## src/rtl/fetch_ctrl.sv

```systemverilog
// Purpose: instruction-fetch sequencer; owns the fetch PC, issues credit-limited
//   fetches, buffers in-order responses tagged with their PC, and flushes on redirect.
// Latency: grant at N, rvalid at N+1 (earliest), inst_valid_o at N+2 (registered FIFO).
// Backpressure: mem_req_o drops while in-flight + buffered == DEPTH; decode stalls via inst_ready_i.
// Ports: clk_i/rst_i (async active-low); redirect_i/redirect_pc_i branch redirect;
//   mem_req_o/mem_addr_o/mem_gnt_i request port; mem_rvalid_i/mem_rdata_i response;
//   inst_valid_o/inst_o/inst_pc_o/inst_ready_i decode handshake.
module fetch_ctrl #(
  parameter int          DEPTH    = 4,
  parameter logic [31:0] RESET_PC = 32'h0000_0000
) (
  input  logic        clk_i,
  input  logic        rst_i,
  input  logic        redirect_i,
  input  logic [31:0] redirect_pc_i,
  output logic        mem_req_o,
  output logic [31:0] mem_addr_o,
  input  logic        mem_gnt_i,
  input  logic        mem_rvalid_i,
  input  logic [31:0] mem_rdata_i,
  output logic        inst_valid_o,
  output logic [31:0] inst_o,
  output logic [31:0] inst_pc_o,
  input  logic        inst_ready_i
);

  localparam int             CW   = $clog2(DEPTH + 1);  // counters span 0..DEPTH
  localparam int             PW   = $clog2(DEPTH);      // pointers span 0..DEPTH-1
  localparam logic [PW-1:0]  LAST = PW'(DEPTH - 1);

  logic [31:0]   r_pc;
  logic [CW-1:0] r_infl;
  logic [CW-1:0] r_disc;
  logic [CW-1:0] r_cnt;
  logic [PW-1:0] r_wptr;
  logic [PW-1:0] r_rptr;
  logic [PW-1:0] r_qwptr;
  logic [PW-1:0] r_qrptr;
  logic [31:0]   r_fifo_pc   [DEPTH];
  logic [31:0]   r_fifo_inst [DEPTH];
  logic [31:0]   r_q_pc      [DEPTH];  // addresses of in-flight requests, oldest at r_qrptr

  logic [CW:0]   w_used;
  logic          w_credit;
  logic          w_gnt;
  logic          w_rsp;
  logic          w_drop;
  logic          w_wr;
  logic          w_pop;
  logic [CW-1:0] w_infl_nxt;
  logic [1:0]    w_unused_pc_lsb;

  function automatic logic [PW-1:0] inc(input logic [PW-1:0] p);
    return (p == LAST) ? '0 : p + PW'(1);
  endfunction

  // Credit uses registered state only, so the request never depends on gnt/redirect.
  assign w_used     = {1'b0, r_infl} + {1'b0, r_cnt};
  assign w_credit   = w_used < (CW+1)'(DEPTH);
  assign w_gnt      = w_credit & mem_gnt_i;
  // An rvalid with nothing outstanding is a protocol violation and is ignored.
  assign w_rsp      = mem_rvalid_i & (r_infl != '0);
  assign w_drop     = w_rsp & (r_disc != '0);
  // A response in the redirect cycle belongs to the old stream and is never stored.
  assign w_wr       = w_rsp & ~w_drop & ~redirect_i;
  assign w_pop      = (r_cnt != '0) & inst_ready_i;
  assign w_infl_nxt = r_infl + CW'(w_gnt) - CW'(w_rsp);

  assign w_unused_pc_lsb = redirect_pc_i[1:0];

  always_ff @(posedge clk_i or negedge rst_i) begin
    if (!rst_i) begin
      r_pc    <= RESET_PC;
      r_infl  <= '0;
      r_disc  <= '0;
      r_cnt   <= '0;
      r_wptr  <= '0;
      r_rptr  <= '0;
      r_qwptr <= '0;
      r_qrptr <= '0;
    end else begin
      if (w_gnt) begin
        r_pc    <= r_pc + 32'd4;
        r_qwptr <= inc(r_qwptr);
      end
      // The PC queue tracks every outstanding request, including ones to be discarded.
      if (w_rsp) r_qrptr <= inc(r_qrptr);
      r_infl <= w_infl_nxt;
      if (redirect_i) begin
        r_pc   <= {redirect_pc_i[31:2], 2'b00};
        r_disc <= w_infl_nxt;  // everything still outstanding after this edge is stale
        r_cnt  <= '0;
        r_wptr <= '0;
        r_rptr <= '0;
      end else begin
        r_disc <= r_disc - CW'(w_drop);
        r_cnt  <= r_cnt + CW'(w_wr) - CW'(w_pop);
        if (w_wr)  r_wptr <= inc(r_wptr);
        if (w_pop) r_rptr <= inc(r_rptr);
      end
    end
  end

  // Payload storage needs no reset: validity is carried entirely by the counters.
  always_ff @(posedge clk_i) begin
    if (w_gnt) r_q_pc[r_qwptr] <= r_pc;
    if (w_wr) begin
      r_fifo_pc[r_wptr]   <= r_q_pc[r_qrptr];
      r_fifo_inst[r_wptr] <= mem_rdata_i;
    end
  end

  assign mem_req_o    = w_credit;
  assign mem_addr_o   = r_pc;
  assign inst_valid_o = (r_cnt != '0);
  // Zero the head when empty so reset and flush never expose stale payload.
  assign inst_o       = inst_valid_o ? r_fifo_inst[r_rptr] : '0;
  assign inst_pc_o    = inst_valid_o ? r_fifo_pc[r_rptr]   : '0;

endmodule

```

## config.mk

```make
export PLATFORM = ihp-sg13g2
export DESIGN_NAME = fetch_ctrl
export DESIGN_NICKNAME = d
export VERILOG_FILES = /design/src/rtl/fetch_ctrl.sv
export SDC_FILE = /design/constraint.sdc
export NUM_CORES = 1
export LEC_CHECK = 0
export ABC_CLOCK_PERIOD_IN_PS = 1520
export BUFFER_PORTS_ARGS = -buffer_cell sg13g2_buf_2
export CAP_MARGIN = 20
export CORE_MARGIN = 30
export CORE_UTILIZATION = 42
export DETAILED_ROUTE_END_ITERATION = 6
export PLACE_DENSITY = 0.61
export SKIP_LAST_GASP = 1
export SYNTH_ARGS = -nofsm -noshare
export SYNTH_HDL_FRONTEND = slang
export SYNTH_SLANG_ARGS = --single-unit
```

## constraint.sdc

```tcl
create_clock -name clk_i -period 1.52 [get_ports clk_i]
set_input_delay 0 -clock clk_i [delete_from_list [all_inputs] [get_ports clk_i]]
set_output_delay 0 -clock clk_i [all_outputs]
set_load 0.01 [all_outputs]
```

* Yosys cells after proc, flatten, opt, wreduce, memory -nomap -nowiden
Memory sizes are Yosys's and may differ from the RTL's. Cells that the tools add are included.
Operators by class: magnitude comparators 1, bitwise operators 8, reduce and logical (&&, ||, !) cells 6, mux-type cells 18, equal/unequal tests 4, add/sub/neg operators 11
Operator list (count):
- $mux 32 | 4
- $add 32x3->32 const B | 1
- $mux 2 | 8
- $reduce_bool 3->1 | 3
- $sub 3x1->3 | 3
- $add 2x1->2 const B | 4
- $eq 2x2->1 const B | 4
- $add 3x1->3 | 2
- $and 1x1->1 | 6
- $mux 3 | 2
- $reduce_bool 2->1 | 3
- $add 3x3->4 | 1
- $lt 4x3->1 const B | 1
- $mux 1 | 4
- $not 1->1 | 2
Word-level totals: memories 3, memory bits (writable) 384, logic and storage cells 59, input bits 70, output and inout bits 98, flip-flop bits (word level) 49
Memories:
- r_fifo_inst | depth 4, bits a word 32, read ports 1, clocked after Yosys merged registers in 0, write ports 1, RTL line 40 | logic [31:0] r_fifo_inst [DEPTH];
- r_fifo_pc | depth 4, bits a word 32, read ports 1, clocked after Yosys merged registers in 0, write ports 1, RTL line 39 | logic [31:0] r_fifo_pc [DEPTH];
- r_q_pc | depth 4, bits a word 32, read ports 1, clocked after Yosys merged registers in 0, write ports 1, RTL line 41 | logic [31:0] r_q_pc [DEPTH];

* Logic depth before layout (Yosys ltp)
Gate-level depths: netlist of run 1.
depth after elaboration 9, gate-level depth with buffers 10, mapped depth without buffers 5

* Worst setup path after synthesis of run 1
OpenSTA, ideal clock, no wires.
path kind reg2reg, start point register r_pc[6] (netlist: mem_addr_o[6]), end point register r_pc[25] (netlist: mem_addr_o[25]), stages on the path, launching flop included 10, setup time 120 ps, clock period less this slack 1403 ps, data arrival time 1284 ps, slack 117 ps, buffers on the path 4, required time 1400 ps, cells stage by stage dfrbpq_1 buf_16 nand3_1 buf_4 or4_1 buf_4 or3_1 buf_8 or4_2 nand3_1
Between the ends: longest elaborated chain between the ends 3
RTL lines:
- start: declaration | RTL line 31 | logic [31:0] r_pc;
- start signal: assignment | RTL line 83 | r_pc <= r_pc + 32'd4;
- start signal: assignment | RTL line 90 | r_pc <= {redirect_pc_i[31:2], 2'b00};
- $add 32x3->32 | RTL line 83
- $mux 32 | RTL line 82 | if (w_gnt) begin
- $mux 32 | RTL line 89 | if (redirect_i) begin
No other way between the ends. The select of a mux whose other input is x is not followed. A chain may end at the register's enable or synchronous reset.

* Worst setup path in the final report of run 1
start point register r_infl[0], end point memory r_fifo_inst[0][1]
Between the ends: longest elaborated chain between the ends 8
RTL lines:
- start: declaration | RTL line 32 | logic [CW-1:0] r_infl;
- start signal: assignment | RTL line 88 | r_infl <= w_infl_nxt;
- $reduce_bool 3->1 * | RTL line 62 | assign w_rsp = mem_rvalid_i & (r_infl != '0);
- $and 1x1->1 * | RTL line 62
- $and 1x1->1 | RTL line 63 | assign w_drop = w_rsp & (r_disc != '0);
- $not 1->1 | RTL line 65 | assign w_wr = w_rsp & ~w_drop & ~redirect_i;
- $and 1x1->1 * (2 in a row) | RTL line 65
- $mux 1 * | RTL line 107 | if (w_wr) begin
- $mux 1 (not written as such) * | RTL line 109 | r_fifo_inst[r_wptr] <= mem_rdata_i;
- end: declaration | RTL line 40
Every way passes the cells marked *; elsewhere a longest branch is shown, timed or not.

==> flow_summary.yaml, run 1 <==
pwr:
  p_per_area_nw_per_um2: 840
  p_leak_nw: 2920
  vdd.ir_drop.worst_mv: 10.1
floorplanning:
  die_h_um: 353
  die_x_um: 353
  core-area_um2: 85100
  core.rowCount: 77
  dieArea_um2: 124000
  pin_count: 168
  nWellTaps: 0
  start_util_pct: 42.3
worst_setup_path:
  worstPathRequired_ns: 1.68
  cpMaxStageDelayCell: "or4_1"
  setup.worst_path.start_class: "flip-flop"
  slowest_delay_ns: 0.31
  crit_chain: "nor3_1, or4_1, nor3_2, buf_1, buf_8, buf_2, mux2_1"
  endpoint_kind: "flip-flop"
  worst-path-max-fanout: 8
  cp.arrival_ns: 1.63
  path_class: "reg -> reg"
logic_synthesis:
  syn_inst: 1353
  syn_area_per_cell_um2: 26.6
  synth.distinct_cells: 38
  ys_warn_count: 1
  post_synth_most_frequent_cells: "dfrbpq_1 (415), mux2_1 (368), mux4_1 (92)"
  yosys_register_bits: 415
  synth.cell_area_um2: 36000
  synth_top_area_cell: "dfrbpq_1"
  synth_most_common_cell: "dfrbpq_1"
  yosysTopAreaCellShare_pct: 56.5
  synth-seq-area-share_pct: 56.5
  synth_ff_type: "dfrbpq_1"
  synth_area_leaders: "dfrbpq_1 (56%), mux2_1 (19%), mux4_1 (9.7%)"
place:
  placed_cell_area_um2: 39700
  port_buffers: 161
  dp_hpwl_um: 47300
  gp_congestion: 0.536
  dpl.cell_count: 1920
layout:
  drive_gt1_share_pct: 15.8
  layout.cells.non_filler: 2054
  antennaDiodeCount: 0
  fin_area_um2: 43900
  postLayoutCoreUtil_pct: 51.5
  nNetsFinal: 2121
  area_growth_pct: 21.9
sta:
  fin_crit_sh_pct: 96.9
  drv_fanout: 0
  worst_pin_slew_ns: 0.258
  slew_viol_final: 0
  fmax_mhz: 679
  finalHoldViolations: 0
  relSlewSlack_pct: 89.7
  finClkSkew_ns: 0.00808
  fin_hold_ws_ns: 0.0716
  setup_violations: 0
  rsz0062_at_grt: "true"
  timing.setup.tns_ns: 0
  fin_crit_ns: 1.47
routing:
  drc: 0
  drt-total-wl_um: 62200
  vias: 11482
  antenna_left: 0
  wl_per_cell_um: 30.3
  dr.pass1.iters: 4
  dr.first_iter.drc_count: 419
  vias_per_cell: 5.59
cts:
  path_clk_slew_ns: 0.03
  cts_inserted_buffers: 61
  clk_path_buf_depth: 3
  clockRootBuffer: "buf_16"
  h-tree-depth: 3
  cts_tree: "built"
  clock_sinks: 415
  clk_latency_ns: 0.29
global_route:
  grt_pass1_wl_um: 93700
  grt_usage_pct: 6.45
  grt_max_degree: 9
  antenna_found_initial: 0
  grt_pass1_vias: 13005
  overflow: 0
flow_run:
  cap_violations: 0
worst_hold_path:
  hold_class: "in -> reg"
run_status:
  status: "complete, no violations"
==> area by class of cell <==
class / instances / area (um2)
tie: 372 / 2700
clock buffer: 65 / 2950
fill: 4369 / 41200
inverter: 16 / 87.1
timing repair buffer: 415 / 4470
multi-input combinational: 770 / 13300
sequential: 415 / 20300
clock inverter: 1 / 5.44
==> power by group <==
group | internal (W) | total, W | switching [W]
sequential | 0.0192 | 0.0204 | 0.00112
clock | 0.00621 | 0.00940 | 0.00319
combinational | 0.00430 | 0.00707 | 0.00276
total | 0.0298 | 0.0368 | 0.00707
==> worst max-delay path, delay by kind of cell (launching register included) <==
kind                   cells  cell delay (ns)
buffers and inverters      3             0.37
AND/OR/NAND/NOR            3             0.56
multiplexers               1             0.19
flip-flops                 1             0.24
==> placed cells by master, fill, tap and decap left out, types with 5 or more instances in the layout <==
cell type / count
o21ai_1: 32
dfrbpq_1: 414
nor4_1: 15
nand3_1: 21
nor2b_1: 13
xnor2_1: 23
nand2_1: 44
or4_1: 7
a21o_1: 9
buf_4: 20
nand2b_1: 5
dlygate4sd3_1: 65
nor3_2: 6
buf_1: 112
buf_16: 66
buf_8: 20
buf_2: 197
inv_1: 17
nand4_1: 9
nor3_1: 12
and2_1: 68
tiehi: 368
mux2_1: 368
mux4_1: 92
a21oi_1: 5
or4_2: 5
nor2_1: 14
==> flip-flops by register name (all words and copies together) (netlist names) <==
name,count
mem_addr_o,30
r_fifo_inst,128
r_q_pc,120
r_cnt,3
r_qwptr,2
r_rptr,2
r_fifo_pc,120
r_infl,3
r_qrptr,2
r_disc,3
r_wptr,2
==> cell families after synthesis <==
| family | synth area share, % |
|---|---|
| AO/OA/AOI/OAI | 1.32 |
| flip-flops | 56.5 |
| XOR/XNOR | 1.01 |
| AND/OR/NAND/NOR | 6.07 |
| buffers and inverters | 6.54 |
| other | 0.0403 |
| multiplexers | 28.5 |
==> routing by layer <==
metal / global-route usage (%) / vias to the layer above / wire [um]
Metal5: 0 / - / 0
Metal4: 0 / 0 / 248
Metal3: 11.8 / 63 / 31000
Metal2: 14.2 / 5114 / 31000
Metal1: - / 6305 / -
==> final timing paths <==
path                            startpoint           endpoint  slack [ns]  cells after the start
max in group asynchronous            rst_i      mem_addr_o[6]        0.73                      4
worst max register to register   r_infl[0]  r_fifo_inst[0][1]        0.05                      7
worst max-delay path             r_infl[0]  r_fifo_inst[0][1]        0.05                      7
worst min register to register  r_qrptr[0]         r_qrptr[0]        0.31                      1
worst min-delay path            redirect_i           r_cnt[1]        0.07                      3
min in group asynchronous            rst_i     mem_addr_o[18]        0.30                      2
==> what timing repair did <==
action                                  4_1_cts  5_1_grt
endpoints found under the setup margin       52      168
resized for setup                             4       12
endpoints found under the hold margin       164        0
setup buffers                                 0        3
pin swaps                                     0        2
hold buffers                                 65        0
==> per-stage QoR <==
step                worst slack (ns)  total power (W)
floorplan                      0.117           0.0258
global placement              0.0355           0.0273
detailed placement            -0.235           0.0276
CTS                           0.0142           0.0371
global route                 -0.0414           0.0382
finish                        0.0465           0.0368
(Power assumes the default switching activity.)
==> run 2: changes to the inputs <==
- SETUP_SLACK_MARGIN: unset -> 0.3
==> flow_summary.yaml, run 2 (synthesized netlist as in run 1, its figures left out) <==
sta:
  fin_crit_ns: 1.37
  fmax_mhz: 732
  fin_crit_sh_pct: 89.9
  finClkSkew_ns: 0.00673
  finalWorstSetupSlack_ns: 0.153
  worst_pin_slew_ns: 0.295
  rsz0062_at_grt: "true"
  finalHoldViolations: 0
  relSlewSlack_pct: 88.2
  drv_fanout: 0
  timing.setup.tns_ns: 0
  setup_violations: 0
  slew_viol_final: 0
cts:
  path_clk_slew_ns: 0.02
  clk_latency_ns: 0.29
  h-tree-depth: 3
  clock_sinks: 415
  clk_path_buf_depth: 3
  cts_tree: "built"
  cts_inserted_buffers: 61
  clockRootBuffer: "buf_16"
global_route:
  grt_usage_pct: 6.70
  overflow: 0
  grt_pass1_vias: 13442
  grt_pass1_wl_um: 97700
  antenna_found_initial: 0
  grt_max_degree: 9
floorplanning:
  core.rowCount: 77
  nWellTaps: 0
  dieArea_um2: 124000
  core-area_um2: 85100
  die_h_um: 353
  die_x_um: 353
  start_util_pct: 42.3
  pin_count: 168
place:
  place_ws_ns: 0.0333
  dp_hpwl_um: 46700
  port_buffers: 161
  gp_congestion: 0.537
routing:
  dr_wl_metal4_um: 221
  route.metal3.wl_um: 31500
  drc: 0
  vias: 11963
  drt-total-wl_um: 65100
  wl_metal2_um: 33400
  wl_per_cell_um: 30.1
  dr.first_iter.drc_count: 390
  dr.pass1.iters: 4
  antenna_left: 0
  top_layer: "Metal5"
  vias_per_cell: 5.52
worst_setup_path:
  crit_chain: "nand4_1, or4_1, buf_8, or3_1, buf_8, or4_2, nand3_1"
  cp.arrival_ns: 1.53
  slowest_delay_ns: 0.25
  path_class: "reg -> reg"
  setup.worst_path.start_class: "flip-flop"
  cpMaxStageDelayCell: "or4_1"
  worstPathRequired_ns: 1.68
  endpoint_kind: "flip-flop"
  worst-path-max-fanout: 7
  r2r_cells: 7
  crit_top_cell: "buf_8"
layout:
  nNetsFinal: 2233
  postLayoutCoreUtil_pct: 57.7
  final_cell_mix: "dfrbpq_1 (402), mux2_1 (368), tiehi (368)"
  reg.largest.list: "r_fifo_inst x128, r_fifo_pc x120, r_q_pc x120"
  drive_gt1_share_pct: 22.2
  multi_input_area_um2: 13500
  antennaDiodeCount: 0
  largest_register_ffs: 128
  area_growth_pct: 36.4
  layout_commonest_cell: "dfrbpq_1"
  nFillCells: 4005
  largest-register: "r_fifo_inst"
  regArea_um2: 20400
flow_run:
  cap_violations: 0
pwr:
  vdd.ir_drop.worst_mv: 14.2
  p_leak_nw: 2750
  p_total_w: 0.0382
  p_per_area_nw_per_um2: 779
worst_hold_path:
  min_path_cells: 4
  hold_class: "in -> reg"
run_status:
  status: "complete, no violations"
run 2: cell types whose count changed in the layout (fill, tap and decap cells not counted), moves of 13 or more:
cell | before | now
nor4_2 | 1 | 14
nor4_1 | 15 | 2
and2_1 | 68 | 51
buf_2 | 197 | 168
and2_2 | 0 | 17
buf_16 | 66 | 154
buf_8 | 20 | 75
run 2: metrics by stage:
stage | cells | instance area, um2 | hold WS [ns]
after floorplan | 1723 | 39000 | 0.0970
after global placement | 1908 | 39800 | 0.165
after detailed placement | 1909 | 39800 | 0.172
after CTS | 2129 | 47600 | 0.0357
after global routing | 2166 | 49100 | 0.0656
final | 2166 | 49100 | 0.0818
run 2: layout make-up:
cell class	instances	area share [%]
clock buffer	65	6.01
clock inverter	1	0.0111
inverter	16	0.203
multi-input combinational	770	27.6
sequential	415	41.5
tie	372	5.50
timing repair buffer	527	19.2
run 2: final timing paths:
kind / start / endpoint / slack (ns)
setup / recovery: mem_addr_o[8] / mem_addr_o[25] / 0.15
hold / removal: redirect_i / mem_addr_o[18] / 0.08
setup reg to reg: mem_addr_o[8] / mem_addr_o[25] / 0.15
hold reg to reg: r_fifo_inst[1][27] / r_fifo_inst[1][27] / 0.31
max in group asynchronous: rst_i / mem_addr_o[24] / 0.62
min in group asynchronous: rst_i / r_qrptr[0] / 0.35
run 2: what timing repair did:
action                                  in CTS  in global routing
setup buffers                               88                 37
endpoints found under the setup margin     454                462
hold buffers                                66                  0
gates resized for setup                    274                108
endpoints found under the hold margin      168                  0
pin swaps                                   35                 75
run 2: where the power goes:
part           switching [W]  internal [W]  total [W]
logic                0.00303       0.00543    0.00847
registers            0.00110        0.0193     0.0204
clock network        0.00318       0.00621    0.00939
total                0.00732        0.0309     0.0382
run 2: metal layers:
metal / GRT usage [%] / vias up
Metal5: 0 / -
Metal3: 12.1 / 61
Metal2: 14.9 / 5361
Metal4: 0 / 4
Metal1: - / 6537
run 2: critical path, delay by kind of cell (launching register included):
family                 cells  cell delay (ns)
flip-flops                 1             0.19
buffers and inverters      2             0.21
AND/OR/NAND/NOR            5             0.86
==> run 3: changes to the inputs <==
- CELL_PAD_IN_SITES_DETAIL_PLACEMENT: unset -> 1
- CELL_PAD_IN_SITES_GLOBAL_PLACEMENT: unset -> 1
- PLACE_DENSITY: 0.61 -> 0.69
==> flow_summary.yaml, run 3 (synthesized netlist as in run 1, its figures left out) <==
run_status:
  status: "complete, no violations"
sta:
  slew_viol_final: 0
  timing.setup.tns_ns: 0
  setup_violations: 0
  fin_crit_sh_pct: 93.4
  fmax_mhz: 705
  drv_fanout: 0
  rsz0062_at_grt: "true"
  finalHoldViolations: 0
  finClkSkew_ns: 0.00831
  fin_crit_ns: 1.42
  relSlewSlack_pct: 89.1
  worst_pin_slew_ns: 0.274
  finalWorstSetupSlack_ns: 0.101
worst_hold_path:
  hold_class: "in -> reg"
  hp-start: "redirect_i"
pwr:
  switching_share_pct: 19.8
  clockPowerShare_pct: 24.5
  p_per_area_nw_per_um2: 788
  combPwrFrac_pct: 22.7
  p_sw_w: 0.00765
  p_leak_nw: 2560
  p_int_w: 0.0310
  vdd.ir_drop.worst_mv: 15.6
  seq_power_share_pct: 52.8
routing:
  dr.first_iter.drc_count: 376
  antenna_left: 0
  vias: 12254
  wl_per_cell_um: 33.6
  drc: 0
  dr.pass1.iters: 4
  drt-total-wl_um: 72600
  vias_per_cell: 5.68
layout:
  drive_gt1_share_pct: 22.5
  largest-register: "r_fifo_inst"
  layout_commonest_cell: "dfrbpq_1"
  antennaDiodeCount: 0
  final_cell_mix: "dfrbpq_1 (404), mux2_1 (368), tiehi (368)"
  reg.largest.list: "r_fifo_inst x128, r_fifo_pc x120, r_q_pc x120"
  nFillCells: 4645
  largest_register_ffs: 128
  area_growth_pct: 36.4
  nNetsFinal: 2225
global_route:
  overflow: 0
  grt_pass1_vias: 13850
  antenna_found_initial: 0
  grt_pass1_wl_um: 107000
  grt_max_degree: 9
  grt_usage_pct: 7.37
floorplanning:
  die_x_um: 353
  die_h_um: 353
  nWellTaps: 0
  pin_count: 168
  start_util_pct: 42.3
  core-area_um2: 85100
  dieArea_um2: 124000
  core.rowCount: 77
cts:
  clk_path_buf_depth: 3
  clockRootBuffer: "buf_16"
  cts_tree: "built"
  clk_latency_ns: 0.29
  clock_sinks: 415
  h-tree-depth: 3
  path_clk_slew_ns: 0.03
  cts_inserted_buffers: 61
worst_setup_path:
  cp-startpoint: "r_disc[0]"
  timing.rr.start: "r_disc[0]"
  endpoint_kind: "flip-flop"
  path_class: "reg -> reg"
  cp.arrival_ns: 1.58
  worstPathRequired_ns: 1.68
  setup.worst_path.start_class: "flip-flop"
  worst-path-max-fanout: 7
place:
  dp_hpwl_um: 50200
  gp_congestion: 0.536
  place_ws_ns: 0.0366
  port_buffers: 161
flow_run:
  cap_violations: 0
[run 3: cell count changes in the layout (fill, tap and decap cells not counted), moves of 2 or more]
cell | previous run | this run
buf_4 | 10 | 3
dlygate4sd3_1 | 66 | 68
dfrbpq_1 | 402 | 404
dfrbpq_2 | 13 | 11
buf_16 | 154 | 150
buf_8 | 75 | 91
and2_1 | 51 | 47
and2_2 | 17 | 21
buf_1 | 119 | 104
[run 3: worst max-delay path, cell delays in order (launching register included)]
cell and delay (ns):
dfrbpq_1 0.17, nand2b_2 0.12, or4_1 0.29, buf_8 0.11, nor3_2 0.12, buf_8 0.15
buf_16 0.10, buf_16 0.08, mux2_1 0.15
[run 3: path summary, 6_finish.rpt]
kind / slack [ns] / cells past startpoint / endpoint
setup / recovery: 0.10 / 8 / r_fifo_inst[1][9]
hold / removal: 0.07 / 3 / r_cnt[1]
setup reg to reg: 0.10 / 8 / r_fifo_inst[1][9]
hold reg to reg: 0.31 / 1 / r_q_pc[1][3]
max in group asynchronous: 0.72 / 4 / mem_addr_o[28]
min in group asynchronous: 0.28 / 2 / mem_addr_o[6]
[run 3: power groups by stage]
stage,Combinational (W),Sequential (W),Clock (W)
finish,0.00878,0.0204,0.00947
global route,0.00946,0.0207,0.00999
CTS,0.00830,0.0204,0.00958
detailed placement,0.00704,0.0205,0
global placement,0.00688,0.0204,0
floorplan,0.00580,0.0200,0
[run 3: per-layer routing]
metal	share of wire (%)	track usage (%)	vias to the layer above	routed length [um]
Metal3	46	12.4	57	33100
Metal5	0	0	-	0
Metal1	-	-	6537	-
Metal4	0.49	0	0	358
Metal2	54	17.5	5660	39200
[run 3: area by class of cell]
type                    instances  area (um2)  area share (%)
repair buffers                519        9430            19.2
flip-flops and latches        415       20400            41.5
clock buffers                  65        2950            6.01
clock inverters                 1        5.44          0.0111
tie cells                     372        2700            5.50
multi-input cells             770       13500            27.6
inverters                      16        87.1           0.177
[run 3: what timing repair did]
item / CTS / global route
setup endpoints to repair: 458 / 469
endpoints found under the hold margin: 163 / 0
gates resized for setup: 268 / 132
setup buffers: 80 / 37
pin swaps: 54 / 56
hold buffers: 68 / 0
[run 3: stage by stage]
| step | util, % | cells | cell area [um2] | hold WS (ns) | total power, W |
|---|---|---|---|---|---|
| floorplan | - | 1723 | 39000 | 0.0970 | 0.0258 |
| global placement | 46.7 | 1907 | 39700 | 0.166 | 0.0273 |
| detailed placement | 46.7 | 1907 | 39700 | 0.169 | 0.0276 |
| CTS | 55.5 | 2121 | 47300 | 0.0116 | 0.0383 |
| global route | 57.7 | 2158 | 49100 | 0.0411 | 0.0401 |
| finish | 57.7 | 2158 | 49100 | 0.0729 | 0.0387 |
